$ cat src/rtl/interval_timer_ctrl.sv
// Programmable 8-bit interval timer: load/start/stop/hold sequencing, one-shot or auto-reload.
// Optional tick prescaler enabled by defining TIMER_PRESCALE_EN.
module interval_timer_ctrl #(
    parameter int WIDTH = 8
) (
    input  logic             clk,
    input  logic             reset,
    input  logic             start,
    input  logic             stop,
    input  logic             hold,
    input  logic             auto_reload,
    input  logic [WIDTH-1:0] load_val,
`ifdef TIMER_PRESCALE_EN
    input  logic [3:0]       prescale,
`endif
    output logic [WIDTH-1:0] count,
    output logic             busy,
    output logic             tc,
    output logic             done
);

    typedef enum logic [1:0] {
        IDLE = 2'd0,
        RUN  = 2'd1,
        HOLD = 2'd2,
        DONE = 2'd3
    } state_t;

    state_t           r_state, w_state_nxt;
    logic [WIDTH-1:0] r_count, w_count_nxt;
    logic [WIDTH-1:0] r_load,  w_load_nxt;
    logic             r_mode,  w_mode_nxt;
    logic             r_tc,    w_tc_nxt;
    logic             r_busy;
    logic             r_done;
    logic             w_tick;

`ifdef TIMER_PRESCALE_EN
    logic [3:0] r_pre, w_pre_nxt;
    logic       w_pre_clr;

    assign w_tick = (r_pre == prescale);

    // Prescaler wraps on each tick, freezes while held, restarts on start/IDLE/DONE.
    always_comb begin
        w_pre_nxt = r_pre;
        if (w_pre_clr)
            w_pre_nxt = '0;
        else if ((r_state == RUN || r_state == HOLD) && !stop && !hold)
            w_pre_nxt = w_tick ? 4'd0 : r_pre + 4'd1;
    end

    assign w_pre_clr = (w_state_nxt == IDLE) || (w_state_nxt == DONE) ||
                       ((r_state == IDLE || r_state == DONE) && w_state_nxt == RUN);

    always_ff @(posedge clk) begin
        if (reset) r_pre <= '0;
        else       r_pre <= w_pre_nxt;
    end
`else
    assign w_tick = 1'b1;
`endif

    always_ff @(posedge clk) begin
        if (reset) begin
            r_state <= IDLE;
            r_count <= '0;
            r_load  <= '0;
            r_mode  <= 1'b0;
            r_tc    <= 1'b0;
            r_busy  <= 1'b0;
            r_done  <= 1'b0;
        end else begin
            r_state <= w_state_nxt;
            r_count <= w_count_nxt;
            r_load  <= w_load_nxt;
            r_mode  <= w_mode_nxt;
            r_tc    <= w_tc_nxt;
            r_busy  <= (w_state_nxt == RUN) || (w_state_nxt == HOLD);
            r_done  <= (w_state_nxt == DONE);
        end
    end

    always_comb begin
        w_state_nxt = r_state;
        w_count_nxt = r_count;
        w_load_nxt  = r_load;
        w_mode_nxt  = r_mode;
        w_tc_nxt    = 1'b0;
        case (r_state)
            IDLE, DONE: begin
                if (stop) begin
                    w_state_nxt = IDLE;
                end else if (start && load_val != '0) begin
                    w_state_nxt = RUN;
                    w_count_nxt = load_val;
                    w_load_nxt  = load_val;
                    w_mode_nxt  = auto_reload;
                end
            end
            RUN, HOLD: begin
                if (stop) begin
                    w_state_nxt = IDLE;
                end else if (hold) begin
                    w_state_nxt = HOLD;
                end else begin
                    // Releasing hold counts as a RUN cycle, so the tick may land here.
                    w_state_nxt = RUN;
                    if (w_tick) begin
                        if (r_count > WIDTH'(1)) begin
                            w_count_nxt = r_count - WIDTH'(1);
                        end else if (r_count == WIDTH'(1)) begin
                            w_tc_nxt = 1'b1;
                            if (r_mode) begin
                                w_count_nxt = r_load;
                            end else begin
                                w_count_nxt = '0;
                                w_state_nxt = DONE;
                            end
                        end
                    end
                end
            end
            default: w_state_nxt = IDLE;
        endcase
    end

    assign count = r_count;
    assign busy  = r_busy;
    assign tc    = r_tc;
    assign done  = r_done;

endmodule

$ cat config.mk
export PLATFORM = asap7
export DESIGN_NAME = interval_timer_ctrl
export DESIGN_NICKNAME = d
export VERILOG_FILES = /design/src/rtl/interval_timer_ctrl.sv
export SDC_FILE = /design/constraint.sdc
export NUM_CORES = 1
export LEC_CHECK = 0
export ABC_AREA = 0
export BUFFER_PORTS_ARGS = -buffer_cell BUFx2_ASAP7_75t_R
export CORE_MARGIN = 1
export CORE_UTILIZATION = 45
export CORNER = TC
export DETAILED_ROUTE_END_ITERATION = 8
export GPL_TIMING_DRIVEN = 0
export PLACE_DENSITY = 0.78
export SLEW_MARGIN = 20
export SYNTH_ARGS = -nofsm -noshare
export SYNTH_HDL_FRONTEND = slang
export SYNTH_SLANG_ARGS = --single-unit
$ cat constraint.sdc
# times in ps, capacitances in fF
create_clock -name clk -period 350 [get_ports clk]
set_input_delay 17.5 -clock clk [delete_from_list [all_inputs] [get_ports clk]]
set_output_delay 17.5 -clock clk [all_outputs]
set_load 1 [all_outputs]
## After elaboration in Yosys (flattened, before gate mapping)

Index checks and enable logic that the tools add are counted.

- Bitwise gates (word level): 2
- Multiplexer cells: 17
- Equal/unequal tests: 12
- $add $sub $neg: 1
- Order comparisons: 1
- Reduce and logical (&&, ||, !) cells: 9

Operators by type and width:

| operator | count |
|---|---|
| 2-to-1 mux 8 bit | 7 |
| one-hot mux 8 bit (2 select lines) | 1 |
| 2-to-1 mux 2 bit | 7 |
| == test 2 bit (second input constant) | 4 |
| == test 8 x 1 -> 1 bit (second input constant) | 1 |
| greater-than comparator 8 x 1 -> 1 bit (second input constant) | 1 |
| != test 2 bit (second input constant) | 4 |
| nonzero test 8 bit | 1 |
| subtractor 8 x 1 -> 8 bit (second input constant) | 1 |
| AND reduction 5 bit | 1 |
| OR reduction 5 bit | 1 |
| == test 2 x 1 -> 1 bit (second input constant) | 2 |
| one-hot mux 2 bit (2 select lines) | 1 |
| OR reduction 2 bit | 2 |
| != test 3 bit (second input constant) | 1 |
| AND reduction 3 bit | 1 |
| logical NOT 2 bit | 1 |
| NOT 1 bit | 2 |
| logical AND 1 bit | 1 |
| logical OR 1 bit | 1 |
| 2-to-1 mux 1 bit | 1 |

- Input port bits: 14
- Bits in registers: 22

## Depth between registers and ports, before layout

Gate-level depths: netlist (run 1).

- Depth after elaboration: 8
- Depth in mapped cells: 7
- Gate-level depth less buffers: 5

## Worst setup path before layout (run 1)

OpenSTA, ideal clock, no wires.

- Path type: register -> register
- Start point: register r_count[5], in the netlist count[5]
- End point: register r_done, in the netlist done
- Arrival time: 243.0 ps
- Data required time: 329.9 ps
- Slack: 86.9 ps
- Setup time: 20.1 ps
- Stages on the path, launching flop included: 7
- Cell sequence: DFFHQNx1 > AND3x1 > BUFx3 > NAND2x2 > OR5x1 > NAND3x1 > AND3x2

- Longest elaborated chain between the ends: 7
- Elaborated cells between the ends (all ways): 8
- Those cells by class: 1 x order compare; 2 x eq/ne; 5 x mux

Ends and longest elaborated chain:

| what | line | source |
|---|---|---|
| start, declared | 30 | `logic [WIDTH-1:0] r_count, w_count_nxt;` |
| start signal, assigned | 75 | `r_count <= w_count_nxt;` |
| branches (longest 2 deep; another with greater-than comparator 8 x 1 -> 1 bit) | n/a |  |
| 2-to-1 mux 2 bit (*) | 110 | `if (r_count > WIDTH'(1)) begin` |
| 2-to-1 mux 2 bit (*) | 104 | `end else if (hold) begin` |
| 2-to-1 mux 2 bit (*) | 102 | `if (stop) begin` |
| one-hot mux 2 bit (2 select lines) (*) | 90 | `case (r_state)` |
| == test 2 bit (*) | 80 | `r_done <= (w_state_nxt == DONE);` |
| end signal, assigned | 80 |  |
| end, declared | 35 | `logic r_done;` |

Every way passes the cells marked *.
A chain may end at the register's enable or synchronous reset.

## Final worst setup path (run 1)

Same ends and word-level chain as after synthesis.

==> impl.org, run 1 <==
** Setup path
- The cell family contributing the most delay on the critical path is simple AND/OR/NAND/NOR gates.
- The largest single stage delay on the critical path is 76 ps.
- Required time at the worst-slack endpoint :: 392 ps
- Reg2Reg Setup Slack :: 72 ps
- In this run the worst path has a maximum fanout of 10.
- Worst Path Buf+Inv :: 1
- Sort of element at the start of the critical path :: register
- The worst setup path is captured at a register.
- For the worst setup path, the data arrival time is 320 ps.
- The worst setup path is of the register to register kind.
- Worst reg2reg path startpoint :: count[5]
- In this run the critical register-to-register path is captured at done.
- Startpoint of the most critical setup path :: count[5]
- Counting cells, the worst reg-to-reg path comes to 6.
- Traced cell by cell, the critical path runs through AND3x1, BUFx3, NAND2x2, OR5x1, NAND3x1, AND3x2.
- CP max-delay cell :: DFFHQNx1_ASAP7_75t_R

** Hold path
- The worst hold path terminates at count[2].
- Cells on Worst Hold Path :: 4
- Tightest Hold Check Type :: input pin to register
- Hold wc startpoint :: reset

** Run
- Count of max-cap constraint violations :: 0

** Floorplan
- From bottom edge to top edge, the die measures 8.59 um.
- 25 I/O pins were placed.
- From left edge to right edge, the die measures around 8.6 um.
- For this configuration, the core starts out at a cell density of 46.2%.
- The floorplan step defined a core boundary enclosing 42.3 um^2.
- DIE AREA :: 73.8 um^2
- Std cell rows :: 24

** Timing
- Slew of the pin with the lowest slew margin :: between 60 and 70 ps
- Clock skew on the completed layout was measured at 3.73 ps.
- Number of pins with negative max-slew slack in the final report :: 0
- Fin Setup TNS :: 0 ps
- Final worst-path cycle share :: 79.4%
- The worst pin sits at a relative slew slack of 80.8%.
- The final number of hold-violating endpoints came to 0.
- Setup repair after global routing left no endpoint under its margin.
- The clock period could shrink to 278 ps.
- Setup violations remaining at the end of the flow were counted as 0.
- Worst Hold Margin :: 10.0 ps
- Achievable Freq :: between 3 and 4 GHz

** Routing
- Post-detailed-route count of antenna-violating nets :: 0
- For this run, the detailed router's first-pass iteration total came to 4.
- Iteration-0 DRC Markers :: 42
- Via count of the routed design :: 1594
- After detailed routing, the average wire length per cell comes to 1.61 um.
- Total detailed-routing wirelength :: about 400 um
- Dividing the detail-routed via count by the number of cells gives about 6.5.
- Drc violations :: 0

** Clock tree
- Clock root buffer :: BUFx2_ASAP7_75t_R
- In this run the number of H-tree levels came out at 1.
- Clock-pin slew on the worst setup and hold paths :: about 39 ps
- Clock Path Buffers :: 2
- Clock latency on the worst-skew pair, taken at its later pin, is slightly below 50 ps.
- Counting every sink on the clock net gives 22.
- TritonCTS clock tree :: built
- Clock buffers created by TritonCTS :: 3
- Gates resized during post-CTS repair numbered 0.

** Place
- Post-detail-place hpwl :: 304 um
- Buffers placed on the I/O ports in this run total 23.
- Placer Congestion :: 0.492

** Final layout
- Leaving out fill and tap cells, the most frequent cell in the layout is BUFx2_ASAP7_75t_R.
- Number of antenna repair diodes :: 0
- The post-route netlist has a little over two fifths of its cells at a drive strength greater than 1.
- Area added between synthesis and finish :: 21.5%
- Leaving out fill and tap cells, the most frequent cells in the layout are BUFx2_ASAP7_75t_R (41), DFFHQNx1_ASAP7_75t_R (22), INVx1_ASAP7_75t_R (21), OA211x2_ASAP7_75t_R (17), AO21x1_ASAP7_75t_R (17).
- At the end of the flow, the number of nets in the layout was ~210.

** Synthesis
- After synthesis, the largest area contributor takes up around 33% of total cell area.
- The mapped netlist covers 19.6 um^2.
- The number of nets in the synthesized netlist is 172.
- Warnings, synthesis :: 1
- Seq/Total Area, Yosys :: about a third
- Main area contributors after synthesis :: DFFHQNx1_ASAP7_75t_R (33%), OA211x2_ASAP7_75t_R (10%), AO21x1_ASAP7_75t_R (7.6%)
- After synthesis, the mean cell area works out to 0.124 um^2.
- Count of different cell masters after synthesis :: 31
- Biggest area consumer among synthesized cells :: DFFHQNx1_ASAP7_75t_R
- Counting flops and latches in the post-synthesis netlist gives 22.
- Synthesis handed over a netlist of 158 instances.

** GRT
- Vias in the first global route :: 1501
- Global-route wire length before repair :: 654 um
- For this run, the total global-route usage over all layers was measured as 6.66%.
- For this run the aggregate overflow at the end of global routing stands at 0.
- Entering global routing, the biggest net connects 13 pins.

** Power and ir drop
- Power spread over the standard cell area amounts to about 8000 mW/mm^2.
- The worst-case IR drop observed on VDD is 1800 uV.
- Total power for the finished layout comes to 190 uW.
- Summed over all cells, the static leakage comes to between 20 and 25 nW.

** Outcome
- Run status :: finished clean
## timing repair
action                    4_1_cts  5_1_grt
hold endpoints to repair       12        0
setup buffers                   0        0
hold buffers                   11        0
## Yosys cell counts
| library cell | n |
|---|---|
| DFFHQNx1_ASAP7_75t_R | 22 |
| INVx1_ASAP7_75t_R | 21 |
| AO21x1_ASAP7_75t_R | 17 |
| OA211x2_ASAP7_75t_R | 17 |
| NAND2x1_ASAP7_75t_R | 10 |
| AND4x1_ASAP7_75t_R | 7 |
| OR2x2_ASAP7_75t_R | 6 |
| OR3x1_ASAP7_75t_R | 6 |
| AO32x1_ASAP7_75t_R | 5 |
| OR4x1_ASAP7_75t_R | 5 |
| AOI21x1_ASAP7_75t_R | 4 |
| BUFx2_ASAP7_75t_R | 4 |
| BUFx6f_ASAP7_75t_R | 4 |
| XNOR2x2_ASAP7_75t_R | 4 |
| NOR2x1_ASAP7_75t_R | 3 |
| AND2x2_ASAP7_75t_R | 2 |
| AND3x1_ASAP7_75t_R | 2 |
| AOI211x1_ASAP7_75t_R | 2 |
| BUFx3_ASAP7_75t_R | 2 |
| NAND3x1_ASAP7_75t_R | 2 |
| OA21x2_ASAP7_75t_R | 2 |
| OR5x1_ASAP7_75t_R | 2 |
| AND3x2_ASAP7_75t_R | 1 |
| AND4x2_ASAP7_75t_R | 1 |
| AND5x1_ASAP7_75t_R | 1 |
| AO21x2_ASAP7_75t_R | 1 |
| MAJx2_ASAP7_75t_R | 1 |
| NAND2x2_ASAP7_75t_R | 1 |
| NOR2x2_ASAP7_75t_R | 1 |
| OAI21x1_ASAP7_75t_R | 1 |
| XOR2x2_ASAP7_75t_R | 1 |
## flip-flops by register name, indices dropped and copies added, names as in the netlist
signal and cells:
busy 1, count 8, done 1, r_load 8, r_mode 1, r_state 2, tc 1
## how the worst max path moves through the flow
stage	end	cells past startpoint
after CTS	done	6
after floorplan	done	6
final	done	6
after global routing	done	6
after detailed placement	done	6
after global placement	done	6
## stage by stage
stage	std cells	utilization (%)	instance area, um^2	setup slack, ps
final	244	56.1	23.8	72.2
after global placement	229	53.4	22.6	76.3
after detailed placement	229	53.4	22.6	73.3
after CTS	244	56.1	23.8	74.8
after global routing	244	56.1	23.8	63.5
after floorplan	158	-	19.6	86.9
## layer usage
layer  GRT usage [%]  vias up  routed length [um]
M1                 -      643                   -
M2              14.3      840                 147
M3              13.5       97                 190
M4              1.65       14                  39
M5              2.70        0                  15
M6                 0        0                   0
M7                 0        -                   0
## layout make-up
| cell class | count | area, um^2 |
|---|---|---|
| Buffer | 10 | 1.05 |
| Clock buffer | 4 | 0.335 |
| Inverter | 21 | 0.919 |
| Tap cell | 48 | 1.40 |
| Timing Repair Buffer | 34 | 2.48 |
| Sequential cell | 22 | 6.42 |
| Multi-Input combinational cell | 105 | 11.2 |
| Fill cell | 228 | 18.6 |
## power breakdown
group,internal (mW),switching (mW)
Clock,0.0141,0.0238
Sequential,0.0805,0.00415
Combinational,0.0351,0.0327
## kinds of logic after synthesis
| kind of cell | after synthesis | synth area share (%) |
|---|---|---|
| adders and majority gates | 1 | 0.671 |
| xor gates and xnor gates | 5 | 4.10 |
| and+or+nand+nor | 50 | 25.3 |
| buffers and inverters | 31 | 10.1 |
| DFF | 22 | 32.8 |
| AOI/OAI and AO/OA | 49 | 27.1 |
## tightest hold or removal path: stages
cell and delay (ps):
BUFx2_ASAP7_75t_R 13, BUFx2_ASAP7_75t_R 23, OR3x1_ASAP7_75t_R 18, NAND2x1_ASAP7_75t_R 7
Power figures use the tool's default switching activity.
==> inputs of run 2 (changes only) <==
--- a/config.mk
+++ b/config.mk
@@ -5,14 +5,14 @@
 export SDC_FILE = /design/constraint.sdc
 export NUM_CORES = 1
 export LEC_CHECK = 0
-export ABC_AREA = 0
+export ABC_AREA = 1
 export BUFFER_PORTS_ARGS = -buffer_cell BUFx2_ASAP7_75t_R
 export CORE_MARGIN = 1
 export CORE_UTILIZATION = 45
 export CORNER = TC
 export DETAILED_ROUTE_END_ITERATION = 8
 export GPL_TIMING_DRIVEN = 0
-export PLACE_DENSITY = 0.78
+export PLACE_DENSITY = 0.8
 export SLEW_MARGIN = 20
 export SYNTH_ARGS = -nofsm -noshare
 export SYNTH_HDL_FRONTEND = slang
==> constraint.sdc (replaced) <==
# times in ps, capacitances in fF
create_clock -name clk -period 240 [get_ports clk]
set_input_delay 12 -clock clk [delete_from_list [all_inputs] [get_ports clk]]
set_output_delay 12 -clock clk [all_outputs]
set_load 1 [all_outputs]
==> impl.org, run 2 <==
** Timing
- Slew of the pin with the lowest slew margin :: 66.4 ps (+5.05 ps)
- Rel. slew slack :: 79.3% (-1.6 points)
- Finish-stage setup viols :: 14 (+14)
- Number of pins with negative max-slew slack in the final report :: 0 (unchanged)
- The post-route setup TNS came to -54.1 ps (-54.1 ps).
- The top achievable clock speed was 4.07 GHz (+13%).
- The final number of hold-violating endpoints came to 0 (unchanged).
- The shortest period the worst path allows is 246 ps (-31.8 ps).
- Final worst-path cycle share :: 102% (+23 points)
- The final critical-path setup slack is -5.98 ps (-78.2 ps).
- Final clock skew :: 3.91 ps (+0.185 ps)
- Setup repair after global routing missed its margin :: true

** GRT
- The overflow left after global routing was 0 (unchanged).
- The maximum number of pins on one net before global-route repair came to 13 (unchanged).
- The global-route usage over all layers was 6.66% (about the same).
- The wire length of the first global-routing pass is 678 um (+3.7%).
- The number of global-route vias before repair was 1605 (+6.9%).

** Setup path
- Startpoint of the most critical setup path :: r_state[1]
- The worst setup slack for register-to-register paths is -6 ps (-78 ps).
- Class of the most critical setup path :: register to register
- Type of element capturing the critical path :: register
- STA classifies the critical path startpoint as a register.
- Cells on worst reg2reg path :: 7 (+1)
- Required time at the worst-slack endpoint :: 277 ps (-115 ps)
- The maximum fanout along the worst path was 10 (unchanged).
- Critical Path Sink :: count[7]
- The worst register-to-register path ends at count[7].
- Worst reg2reg path startpoint :: r_state[1]
- Data arrival, critical path :: 283 ps (-36 ps)

** Clock tree
- Clock Path Buffers :: 2 (unchanged)
- The number of clock buffers inserted by TritonCTS was 3 (unchanged).
- Insertion delay of the later-clocked pin in the worst-skew pair :: 48 ps (about the same)
- TritonCTS built the clock tree.
- CTS placed an instance of BUFx2_ASAP7_75t_R at the clock tree root.
- The register clock-pin slew on the reported worst setup and hold paths is 38 ps (about the same).
- Total number of H-tree levels :: 1 (unchanged)
- Count of clock tree sinks :: 22 (unchanged)

** Synthesis
- Share of async-settable or async-resettable flops after synthesis :: 0% (unchanged)
- Synth Flop Type :: DFFHQNx1_ASAP7_75t_R
- By count the netlist is led by INVx1_ASAP7_75t_R (35), NAND2x1_ASAP7_75t_R (25), DFFHQNx1_ASAP7_75t_R (22).
- The total of warnings raised by yosys came to 1 (unchanged).
- The share of Yosys cell area claimed by the top area cell type came to 29.4% (-3.4 points).
- Seq/Total Area, Yosys :: 29.4% (-3.4 points)
- The total of flip-flops plus latches after synthesis came to 22 (unchanged).
- Post-synthesis net count :: 207 (+20%)
- Mean cell area of the mapped netlist :: 0.113 um^2 (-8.6%)
- The synthesized instance count was 193 (+22%).
- In the post-synthesis netlist, the cell with the most instances is INVx1_ASAP7_75t_R.
- The largest total area in the synthesized netlist belongs to DFFHQNx1_ASAP7_75t_R.
- Main area contributors after synthesis :: DFFHQNx1_ASAP7_75t_R (29%), AOI21x1_ASAP7_75t_R (11%), NAND2x1_ASAP7_75t_R (10%)
- The count of cell types in the netlist is 22 (-29%).
- The synthesized cell area was 21.8 um^2 (+12%).

** Floorplan
- Die Width :: 8.97 um (+4.4%)
- The standard cell core area came to 46.7 um^2 (+10%).
- The vertical die dimension is 8.97 um (+4.4%).
- I/O Pins :: 25 (unchanged)
- The die outline area came to 80.4 um^2 (+8.9%).
- Std cell rows :: 25 (+4.2%)
- The effective utilization at floorplan was 46.8% (+0.63 points).

** Power and ir drop
- Leakage :: 24.5 nW (+18%)
- Cell internal pwr :: 201 uW (+55%)
- The clock share of power was 17.2% (-2.7 points).
- The combinational group share of total power came to 43.5% (+7.9 points).
- The net switching share of the total power came to 36.3% (+4.4 points).
- The sequential power share is 39.3% (-5.2 points).
- Worst vdd ir :: 2730 uV (+52%)
- Power density relative to cell area :: 11200 mW/mm^2 (+39%)
- The switching power of the nets came to 114 uW (+88%).
- The overall power was 315 uW (+65%).

** Place
- The number of I/O port buffers is 24 (+4.3%).
- Post-detail-place hpwl :: 300 um (-1.5%)
- The routability congestion estimate came to 0.481 (-2.3%).
- The instance area at placement came to 25.3 um^2 (+12%).

** Routing
- Drc violations :: 0 (unchanged)
- The M3 wire length was 189 um (-0.53%).
- The amount of wire on M4 after detailed routing was 27 um (-31%).
- The total wirelength of the detailed-routed design came to 396 um (+0.76%).
- The total iterations of the first detailed-routing run is 2 (-2).
- Vias per cell :: 5.51 (-16%)
- The M2 routed wirelength after detailed routing is 163 um (+11%).
- The per-cell routed wire length was 1.34 um (-17%).
- Iteration-0 DRC Markers :: 23 (-45%)
- The number of nets still failing antenna checks after routing is 0 (unchanged).
- Via count of the routed design :: 1625 (+1.9%)

** Hold path
- Tightest Hold Check Type :: input pin to register

** Run
- The count of maximum capacitance violations is 0 (unchanged).

** Final layout
- The final standard cell area without fillers came to 28.2 um^2 (+19%).
- The library cell used most frequently in the layout, excluding fill and tap cells, is BUFx2_ASAP7_75t_R.
- The final layout net count came to 260 (+23%).
- The fraction of final layout cells sized beyond drive strength 1 is 40.8% (-3.1 points).
- Number of antenna repair diodes :: 0 (unchanged)
- Compared with the post-synthesis result, the final layout area differs by 29.2%.
- Core utilization of the finished layout :: 60.5% (+4.4 points)
- Highest-count cells in the layout ignoring fill and taps :: BUFx2_ASAP7_75t_R (38), INVx1_ASAP7_75t_R (33), NAND2x1_ASAP7_75t_R (24), DFFHQNx1_ASAP7_75t_R (22), AOI21x1_ASAP7_75t_R (21)

** Outcome
- Run status :: complete, but fails checks
- Failing checks :: negative setup slack
run 2: cell types whose count changed after synthesis, sizes merged, moves of 8 or more:
cell	previous run	this run
INV	21	36
AOI21	4	21
OAI21	1	15
AND2	2	10
OA211	17	0
OA21	2	15
NAND2	11	25
NOR2	4	23
AO21	18	6
run 2: cells by family (layout without fill, tap and decap cells):
kind of cell           Yosys count  in the layout  synth area share [%]
buffers and inverters           42             94                  9.75
flip-flops                      22             22                  29.4
XOR/XNOR                         5              5                  3.67
AO/OA/AOI/OAI                   57             57                  28.6
AND/OR/NAND/NOR                 67             67                  28.6
run 2: layer usage:
metal,vias up,global-route usage [%],share of wire (%)
M7,-,0,0
M6,0,0,0
M5,0,2.53,3.8
M4,16,1.42,6.8
M3,70,13.6,48
M2,831,14.7,41
M1,708,-,-
run 2: worst min path at each step:
stage | from | end | slack, ps | depth (start not counted)
finish | load_val[1] | r_load[1] | 3 | 3
global route | load_val[2] | r_load[2] | 0.4 | 3
CTS | load_val[1] | r_load[1] | 2 | 3
detailed placement | reset | tc | 44 | 3
global placement | reset | tc | 45 | 3
floorplan | reset | tc | 25 | 2
run 2: power by group through the flow:
stage               Combinational, mW  Clock, mW  Sequential [mW]
floorplan                      0.0963          0            0.129
global placement                0.115          0            0.129
detailed placement              0.115          0            0.130
CTS                             0.134     0.0553            0.123
global route                    0.144     0.0582            0.124
finish                          0.137     0.0541            0.124
run 2: repair_timing:
action / 4_1_cts / 5_1_grt
gates resized for setup: 3 / 7
hold endpoints to repair: 7 / 0
setup buffers: 14 / 1
hold buffers: 8 / 0
cloned: 1 / 0
endpoints found under the setup margin: 16 / 20
pin swaps: 7 / 5
run 2: critical path, cell delays in order (launching register included):
cell	delay [ps]
DFFHQNx1_ASAP7_75t_R	62
XOR2x2_ASAP7_75t_R	52
NOR2x2_ASAP7_75t_R	18
AOI21x1_ASAP7_75t_R	19
NOR2x1_ASAP7_75t_R	18
BUFx6f_ASAP7_75t_R	27
AO21x1_ASAP7_75t_R	25
AOI21x1_ASAP7_75t_R	13
run 2: through the flow:
stage	instances	hold WS (ps)	worst slack, ps
2_1_floorplan	193	25.1	-15.4
3_3_place_gp	267	44.5	-34.6
3_5_place_dp	267	44.2	-36.4
4_1_cts	294	1.57	-6.85
5_1_grt	295	0.401	-13.1
6_report	295	2.69	-5.98
run 2: layout make-up:
type	instances	area [um^2]
plain buffers	6	0.773
clock buffers	4	0.335
fillers	265	18.4
inverters	36	1.62
multi-input cells	129	13.7
flip-flops and latches	22	6.42
well taps	50	1.46
repair buffers	48	3.92
==> inputs of run 3 (changes only) <==
--- a/config.mk
+++ b/config.mk
@@ -7,12 +7,13 @@
 export LEC_CHECK = 0
 export ABC_AREA = 1
 export BUFFER_PORTS_ARGS = -buffer_cell BUFx2_ASAP7_75t_R
-export CORE_MARGIN = 1
+export CORE_MARGIN = 1.2
 export CORE_UTILIZATION = 45
 export CORNER = TC
 export DETAILED_ROUTE_END_ITERATION = 8
 export GPL_TIMING_DRIVEN = 0
 export PLACE_DENSITY = 0.8
+export RECOVER_POWER = 25
 export SLEW_MARGIN = 20
 export SYNTH_ARGS = -nofsm -noshare
 export SYNTH_HDL_FRONTEND = slang
==> impl.org, run 3 (synthesis gave the netlist of run 2 again) <==
** Routing
- Drc violations :: 0 (unchanged)
- The number of design-rule violations left by the first detailed-router iteration was 19 (-17%).
- Via count of the routed design :: 1704 (+4.9%)
- Count of TritonRoute iterations in the first routing pass :: 2 (unchanged)
- The number of nets still failing antenna checks after routing is 0 (unchanged).
- Total detailed-routing wirelength :: 413 um (+4.3%)
- The routed via count divided by cell count was 5.64 (+2.4%).
- The per-cell routed wire length was 1.37 um (+1.9%).

** Floorplan
- The die span in x was 9.37 um (+4.5%).
- The die outline area came to 87.7 um^2 (+9.1%).
- Height of the die :: 9.37 um (+4.5%)
- Std cell rows :: 25 (unchanged)
- The effective utilization at floorplan came to 46.8% (unchanged).
- Core Region :: 46.7 um^2 (unchanged)
- I/O Pins :: 25 (unchanged)

** Setup path
- The data arrival time of the critical path came to 282 ps (about the same).
- The number of buffer and inverter stages on the critical path is 2 (+1).
- Delay of the slowest cell on the worst path :: 63 ps (about the same)
- Required time at the worst-slack endpoint :: 276 ps (about the same)
- Among all stages on the critical path, the largest delay is contributed by DFFHQNx1_ASAP7_75t_R.
- Class of the most critical setup path :: register to register
- List of cells traversed by the critical path :: XOR2x2, BUFx3, AOI21x1, NOR2x1, BUFx6f, AO21x1, AOI21x1
- Type of element capturing the critical path :: register
- The maximum fanout along the worst path came to 10 (unchanged).
- The most numerous cell type found on the critical path is AOI21x1_ASAP7_75t_R.
- Sort of element at the start of the critical path :: register
- Broken down by cell family, the worst path's largest delay share belongs to flip-flops.

** Timing
- The count of endpoints failing setup in the final report came to 8 (-6).
- The shortest period the worst path allows came to 246 ps (-0.390 ps).
- Worst Hold Margin :: 2.71 ps (+0.0167 ps)
- Setup repair after global routing missed its margin :: true
- Final worst-path cycle share :: 102% (-0.16 points)
- Number of pins with negative max-slew slack in the final report :: 0 (unchanged)
- The post-route setup TNS came to -23.1 ps (+31.0 ps).
- The final number of hold-violating endpoints is 0 (unchanged).
- The final critical-path setup slack is -5.59 ps (+0.390 ps).
- The top achievable clock speed came to 4.07 GHz (+0.16%).
- The worst-case headroom to the max-slew limit is 78.5% (-0.75 points).
- Slew of the pin with the lowest slew margin :: 68.8 ps (+2.41 ps)
- The final clock skew was 4.40 ps (+0.488 ps).

** Clock tree
- The number of H-tree levels came to 1 (unchanged).
- The register clock-pin slew on the reported worst setup and hold paths is 39 ps (about the same).
- TritonCTS clock tree :: built
- Clock buffers created by TritonCTS :: 3 (unchanged)
- The number of sinks driven by the clock tree was 22 (unchanged).
- Clock root buffer :: BUFx2_ASAP7_75t_R
- Clock Path Buffers :: 2 (unchanged)
- Insertion delay of the later-clocked pin in the worst-skew pair :: 48 ps (about the same)

** GRT
- The maximum number of pins on one net before global-route repair came to 12 (-1).
- Combined global-route utilization of all metal layers :: 5.81% (-0.84 points)
- Remaining global-route overflow :: 0 (unchanged)
- The number of global-route vias before repair was 1567 (-2.4%).
- The wire length of the first global-routing pass came to 669 um (-1.3%).

** Final layout
- Number of fillers in the final layout :: 251 (-5.3%)
- The final layout net count was 268 (+3.1%).
- The fraction of final layout cells sized beyond drive strength 1 is 42.5% (+1.6 points).
- Number of antenna repair diodes :: 0 (unchanged)
- Core utilization of the finished layout :: 61.4% (+0.88 points)
- The top cell types in the final layout, fill and taps aside, are BUFx2_ASAP7_75t_R (37), INVx1_ASAP7_75t_R (31), NAND2x1_ASAP7_75t_R (24), BUFx3_ASAP7_75t_R (22), DFFHQNx1_ASAP7_75t_R (22).
- Area added between synthesis and finish :: 31.1%
- Most common cell after layout, fill and taps aside :: BUFx2_ASAP7_75t_R

** Place
- Post-detail-place hpwl :: 301 um (+0.43%)
- Placer Congestion :: 0.504 (+4.8%)
- The number of I/O port buffers is 24 (unchanged).

** Run
- The count of maximum capacitance violations was 0 (unchanged).

** Power and ir drop
- The overall power was 315 uW (about the same).
- Worst vdd ir :: 3020 uV (+10%)
- The total power per unit cell area is 11000 mW/mm^2 (-1.4%).
- Leakage :: 25.2 nW (+2.7%)

** Hold path
- Tightest Hold Check Type :: input pin to register

** Outcome
- Run status :: complete, but fails checks
- Failing checks :: negative setup slack
## run 3: changes by cell type in the layout (fill, tap and decap cells not counted), moves of 2 or more
| cell | delta |
|---|---|
| BUFx3_ASAP7_75t_R | +10 |
| INVx1_ASAP7_75t_R | -2 |
| NOR2x1_ASAP7_75t_R | +2 |
| NOR2x2_ASAP7_75t_R | -2 |
## run 3: final cells by class
type                       instances  area, um^2  area share (%)
multi-input combinational        129        13.5            47.3
buffer                             6       0.787            2.75
timing repair buffer              56        4.56            15.9
tap                               50        1.46            5.09
clock buffer                       3       0.219           0.764
sequential                        22        6.42            22.4
inverter                          36        1.66            5.80
## run 3: stage by stage
| step | cell area [um^2] | worst slack [ps] | std cells |
|---|---|---|---|
| global placement | 25.3 | -34.7 | 267 |
| CTS | 27.6 | -8.62 | 292 |
| finish | 28.6 | -5.59 | 302 |
| detailed placement | 25.3 | -35.5 | 267 |
| global route | 28.6 | -12.7 | 302 |
| floorplan | 22.1 | -15.4 | 193 |
## run 3: repair_timing
action,CTS,global route
hold endpoints to repair,7,1
setup endpoints to repair,16,19
setup buffers,15,8
pin swaps,3,8
resized for setup,4,7
hold buffers,7,1
gates cloned,0,1
## run 3: path summary, 6_finish.rpt
kind,startpoint,to,slack (ps),depth (start not counted)
worst max-delay path,r_state[1],count[7],-6,7
worst min-delay path,load_val[1],r_load[1],3,3
worst max register to register,r_state[1],count[7],-6,7
worst min register to register,r_load[0],r_load[0],67,2
## run 3: power by group
part / internal [mW] / switching, mW
registers: 0.118 / 0.00477
logic: 0.0683 / 0.0778
clock network: 0.0131 / 0.0328
## run 3: layer usage
layer | GRT usage [%] | up-vias | routed length, um
M7 | 0 | - | 0
M6 | 0 | 0 | 0
M5 | 2.09 | 0 | 16
M4 | 1.03 | 14 | 28
M3 | 11.4 | 72 | 196
M2 | 13.5 | 895 | 171
M1 | - | 723 | -
## run 3: tightest hold or removal path: stages
cell and delay, ps:
BUFx2_ASAP7_75t_R 17, AND2x2_ASAP7_75t_R 20, OA21x2_ASAP7_75t_R 22
